### src/rtl/sim_tick_pkg.sv
// Shared types and constants for the HIL simulation timebase.
package sim_tick_pkg;

    typedef enum logic [1:0] {
        IDLE = 2'd0,
        RUN  = 2'd1,
        STEP = 2'd2
    } state_t;

    localparam int FAST_DIV_DEF   = 500;
    localparam int SLOW_RATIO_DEF = 100;

    function automatic int clog2(input int value);
        int result;
        result = 0;
        while ((1 << result) < value) begin
            result = result + 1;
        end
        return result;
    endfunction

endpackage

### src/rtl/tick_prescaler.sv
// Modulo-DIV counter that advances while enabled and emits a registered
// one-cycle pulse on the cycle after it wraps.
module tick_prescaler
    import sim_tick_pkg::*;
#(
    parameter int DIV = 2
) (
    input  logic i_clk,
    input  logic i_rst,
    input  logic i_en,
    output logic o_wrap
);

    localparam int CW = (clog2(DIV) < 1) ? 1 : clog2(DIV);
    localparam logic [CW-1:0] LAST = CW'(DIV - 1);

    logic [CW-1:0] r_count;
    logic          r_wrap;
    logic          w_at_last;

    assign w_at_last = (r_count == LAST);
    assign o_wrap    = r_wrap;

    // Holding the count while disabled keeps the phase across pauses.
    always_ff @(posedge i_clk) begin
        if (i_rst) begin
            r_count <= '0;
            r_wrap  <= 1'b0;
        end else begin
            r_wrap <= i_en && w_at_last;
            if (i_en) begin
                r_count <= w_at_last ? '0 : r_count + CW'(1);
            end
        end
    end

endmodule

### src/rtl/sim_tick_scheduler.sv
// Run/stop/step controlled fast and slow tick generator with a tick/ack
// handshake towards the sim engine and a sticky overrun flag.
module sim_tick_scheduler
    import sim_tick_pkg::*;
#(
    parameter int FAST_DIV   = FAST_DIV_DEF,
    parameter int SLOW_RATIO = SLOW_RATIO_DEF,
    parameter int STEP_W     = 16
) (
    input  logic              i_clk_50Mhz,
    input  logic              i_rst,
    input  logic              i_cmd_run,
    input  logic              i_cmd_stop,
    input  logic              i_cmd_step,
    input  logic [STEP_W-1:0] i_step_count,
    input  logic              i_sim_ack,
    output logic              o_fast_tick,
    output logic              o_slow_tick,
    output logic              o_running,
    output logic              o_sim_pending,
    output logic              o_overrun,
    output logic [31:0]       o_tick_count
);

    state_t            r_state;
    state_t            w_next_state;
    logic [STEP_W-1:0] r_remaining;
    logic [STEP_W-1:0] w_next_remaining;
    logic              w_clear_overrun;
    logic              r_running;
    logic              r_fast_tick;
    logic              r_sim_pending;
    logic              r_overrun;
    logic [31:0]       r_tick_count;
    logic              w_fast_wrap;
    logic              w_slow_wrap;

    tick_prescaler #(.DIV(FAST_DIV)) u_fast_prescaler (
        .i_clk  (i_clk_50Mhz),
        .i_rst  (i_rst),
        .i_en   (r_running),
        .o_wrap (w_fast_wrap)
    );

    // The slow divider advances on the same edge that raises fast_tick,
    // so its pulse lines up with the matching fast_tick.
    tick_prescaler #(.DIV(SLOW_RATIO)) u_slow_divider (
        .i_clk  (i_clk_50Mhz),
        .i_rst  (i_rst),
        .i_en   (w_fast_wrap),
        .o_wrap (w_slow_wrap)
    );

    always_ff @(posedge i_clk_50Mhz) begin
        if (i_rst) begin
            r_state     <= IDLE;
            r_remaining <= '0;
            r_running   <= 1'b0;
        end else begin
            r_state     <= w_next_state;
            r_remaining <= w_next_remaining;
            r_running   <= (w_next_state != IDLE);
        end
    end

    always_comb begin
        w_next_state     = r_state;
        w_next_remaining = r_remaining;
        w_clear_overrun  = 1'b0;
        case (r_state)
            IDLE: begin
                if (!i_cmd_stop) begin
                    if (i_cmd_run) begin
                        w_next_state    = RUN;
                        w_clear_overrun = 1'b1;
                    end else if (i_cmd_step && (i_step_count != '0)) begin
                        w_next_state     = STEP;
                        w_next_remaining = i_step_count;
                    end
                end
            end
            RUN: begin
                if (i_cmd_stop) begin
                    w_next_state = IDLE;
                end
            end
            STEP: begin
                // Step budget is consumed on the edge that raises fast_tick.
                if (i_cmd_stop) begin
                    w_next_state     = IDLE;
                    w_next_remaining = '0;
                end else if (i_cmd_run) begin
                    w_next_state     = RUN;
                    w_next_remaining = '0;
                end else if (w_fast_wrap) begin
                    if (r_remaining == STEP_W'(1)) begin
                        w_next_state     = IDLE;
                        w_next_remaining = '0;
                    end else begin
                        w_next_remaining = r_remaining - STEP_W'(1);
                    end
                end
            end
            default: begin
                w_next_state     = IDLE;
                w_next_remaining = '0;
            end
        endcase
    end

    always_ff @(posedge i_clk_50Mhz) begin
        if (i_rst) begin
            r_fast_tick   <= 1'b0;
            r_sim_pending <= 1'b0;
            r_overrun     <= 1'b0;
            r_tick_count  <= '0;
        end else begin
            r_fast_tick <= w_fast_wrap;
            if (r_fast_tick) begin
                r_tick_count  <= r_tick_count + 32'd1;
                r_sim_pending <= 1'b1;
            end else if (i_sim_ack) begin
                r_sim_pending <= 1'b0;
            end
            if (r_fast_tick && r_sim_pending && !i_sim_ack) begin
                r_overrun <= 1'b1;
            end else if (w_clear_overrun) begin
                r_overrun <= 1'b0;
            end
        end
    end

    assign o_fast_tick   = r_fast_tick;
    assign o_slow_tick   = w_slow_wrap;
    assign o_running     = r_running;
    assign o_sim_pending = r_sim_pending;
    assign o_overrun     = r_overrun;
    assign o_tick_count  = r_tick_count;

endmodule

### config.mk
export PLATFORM = asap7
export DESIGN_NAME = sim_tick_scheduler
export DESIGN_NICKNAME = d
export VERILOG_FILES = /design/src/rtl/sim_tick_pkg.sv /design/src/rtl/tick_prescaler.sv /design/src/rtl/sim_tick_scheduler.sv
export SDC_FILE = /design/constraint.sdc
export NUM_CORES = 1
export LEC_CHECK = 0
export BUFFER_PORTS_ARGS = -buffer_cell BUFx2_ASAP7_75t_R
export CAP_MARGIN = 10
export CORE_MARGIN = 1.5
export CORE_UTILIZATION = 57
export CORNER = TC
export CTS_CLUSTER_DIAMETER = 8
export DETAILED_ROUTE_END_ITERATION = 6
export PLACE_DENSITY = 0.9
export SLEW_MARGIN = 30
export SYNTH_ARGS = -nofsm -noshare
export SYNTH_HDL_FRONTEND = slang
export SYNTH_SLANG_ARGS = --single-unit
### constraint.sdc
# times in ps, capacitances in fF
create_clock -name i_clk_50Mhz -period 383 [get_ports i_clk_50Mhz]
set_input_delay 19.15 -clock i_clk_50Mhz [delete_from_list [all_inputs] [get_ports i_clk_50Mhz]]
set_output_delay 19.15 -clock i_clk_50Mhz [all_outputs]
set_load 5 [all_outputs]
==> impl_metrics.toml <==
[die]
start_util_pct = 59.0
die_w_um = 12.5
placeableCoreArea_um2 = 86.8
die_height_um = 12.5
die_area_um2 = 156
row_count = 34
io_pins = 59

[setup_path]
end_kind = "flip-flop"
cpPeakStageDelay_ps = 75
critPathArrivalTime_ps = 388
path_cells = "OR5x1 -> OR5x1 -> OR4x1 -> OR3x1 -> AOI21x1"
critPathMaxFanout = 9
cp_num_buf_inv = 0
cp_num_cells = 5
cp-start-kind = "flip-flop"
cpMaxStageDelayCell = "DFFHQNx1"
reg2regPathDepth = 5
crit_type = "reg2reg"
critPathRequiredTime_ps = 435
crit_top_cell = "OR5x1"
cpLargestDelayFamily = "simple AND/OR/NAND/NOR gates"

[sta]
worst_slew_pin_slew_ps = 113
max_freq_mhz = 2970
finalSetupTns_ps = 0
clock_skew_ps = 7.91
whs_ps = 3.85
finalCritPeriodShare_pct = 87.9
maxSlewHeadroom_pct = 64.7
setup_viol = 0
final-hold-violation-count = 0
rsz0062_at_grt = "false"
drv_slew = 0
fin_crit_ps = 337

[drt]
num_vias = 3957
drtPass1Iterations = 4
ant_nets = 0
m4_length_um = 104
dr_wl_m3_um = 515
drtIter0Drc = 88
drc = 0
wl_per_cell_um = 1.86
drt-m2-wl_um = 378
via_per_inst = 7.13
wl_um = 1030

[outcome]
status = "finished, final reports clean"

[grt]
grt-ovfl-total = 0
grtUsageTotal_pct = 8.16
grt_max_degree = 31
grt_pass1_wl_um = 1670
grt_pass1_vias = 3690

[worst_hold_path]
hold_path.class = "in2reg"
min_path_cells = 4

[power_and_ir_drop]
p_total_mw = 0.462
seqPwrFrac_pct = 49.9
netSwitchingFraction_pct = 27.4
power.internal_mw = 0.335
combinationalPowerShare_pct = 12.2
vdd_ir_drop_max_v = 0.00317
clock_power_share_pct = 37.9
p_leak_nw = 55.2
p_switching_mw = 0.126
p_per_area_nw_per_um2 = 7670

[clock_tree]
ctsResizeCount = 0
ctsHoldBuffers = 19
root_buffer = "BUFx2"
cts_tree = "built"
clock_latency_ps = 68
htree_levels = 3
clockBufferDepth = 2
cts.sinks = 72
path_clk_slew_ps = 45
cts_made_buffers = 9
cts_setup_buffers = 0

[yosys]
syn_area_um2 = 51.2
yosys_warnings = 1
ys_types = 27
syn_area_per_cell_um2 = 0.126
synth_cells = 407
synth_flop_cell = "DFFHQNx1"
synthesis.nets = 429
async_flop_share_pct = 0
ys_seq_area_share_pct = 41.0
ys_ff_latch = 72

[flow_run]
cap_violations = 0

[place]
io_buffers = 58
gp_congestion = 0.536
dp_hpwl_um = 760

[finish]
drive_gt1_share_pct = 32.2
antenna_cells = 0
area_growth_pct = 17.5
layout.nets = 504
-- layout by cell type (no fill, tap or decap), drive strengths merged, types with 3 or more instances in the layout --
| master | n |
|---|---|
| AND2 | 15 |
| AND3 | 42 |
| AND4 | 6 |
| AND5 | 3 |
| AO21 | 16 |
| AO221 | 4 |
| AO32 | 19 |
| AOI21 | 3 |
| BUF | 93 |
| DFFHQN | 72 |
| INV | 59 |
| NAND2 | 31 |
| NOR2 | 18 |
| OA21 | 8 |
| OA211 | 8 |
| OAI21 | 18 |
| OR2 | 14 |
| OR3 | 18 |
| OR4 | 17 |
| OR5 | 7 |
| XNOR2 | 6 |
| XOR2 | 6 |
-- power by group through the flow --
stage | registers [mW] | clock network (mW) | logic, mW
after detailed placement | 0.241 | 0 | 0.0524
after floorplan | 0.240 | 0 | 0.0450
final | 0.230 | 0.175 | 0.0563
after CTS | 0.230 | 0.175 | 0.0557
after global placement | 0.241 | 0 | 0.0515
after global routing | 0.230 | 0.181 | 0.0584
-- sequential cells by signal, summed over array words and instances (netlist names) --
signal,flops
r_state,2
o_overrun,1
u_slow_divider.r_count,7
o_running,1
o_tick_count,32
u_fast_prescaler.r_count,9
u_fast_prescaler.o_wrap,1
u_slow_divider.o_wrap,1
o_fast_tick,1
o_sim_pending,1
r_remaining,16
-- through the flow --
step | util (%) | std cells | worst slack (ps) | instance area (µm²)
3_5_place_dp | 65.2 | 520 | 53.6 | 56.5
5_1_grt | 69.3 | 555 | 40.2 | 60.2
4_1_cts | 69.3 | 555 | 48.5 | 60.2
2_1_floorplan | - | 407 | 56.2 | 51.2
3_3_place_gp | 65.2 | 520 | 61.3 | 56.5
6_report | 69.3 | 555 | 46.2 | 60.2
-- layout make-up --
class	count	area, µm²
Sequential cell	72	21.0
Multi-Input combinational cell	262	26.5
Tap cell	68	1.98
Clock inverter	5	0.714
Fill cell	423	26.6
Inverter	55	2.41
Clock buffer	11	1.53
Timing Repair Buffer	82	6.05
-- cells by family after synthesis --
kind of cell	synth area share, %
compound gates	17.2
simple gates	30.8
xor+xnor	3.76
buf+inv	7.29
flops	41.0
-- cell usage after synthesis (all sizes together), types with 7 or more instances --
library cell  number  share of area (%)
AND2              15                2.6
AND3              42                7.2
AO21              16                2.7
AO32              19                4.3
BUF               18                2.6
DFFHQN            72                 41
INV               55                4.7
NAND2             31                5.3
NOR2              18                3.1
OA21               8                1.6
OA211              8                1.8
OAI21             18                4.1
OR2               14                2.4
OR3               18                3.1
OR4               17                3.4
OR5                7                1.6
-- path summary, 6_finish.rpt --
| kind | start | to | slack, ps |
|---|---|---|---|
| worst max-delay path | o_tick_count[5] | o_tick_count[25] | 46 |
| worst min-delay path | i_step_count[12] | r_remaining[12] | 4 |
| worst max register to register | o_tick_count[5] | o_tick_count[25] | 46 |
| worst min register to register | o_tick_count[25] | o_tick_count[25] | 61 |
-- worst reg2reg max path: stages (launching register included) --
cell and delay, ps:
DFFHQNx1 75, OR5x1 54, OR5x1 75, OR4x1 62, OR3x1 40, AOI21x1 15
-- metal layers --
layer	up-vias	part of all wire [%]	global-route usage, %
M6	0	0	0
M4	39	10	2.16
M3	260	50	17.0
M1	1572	-	-
M5	0	3.4	2.63
M7	-	0	0
M2	2086	37	17.8
(Power assumes the default switching activity.)
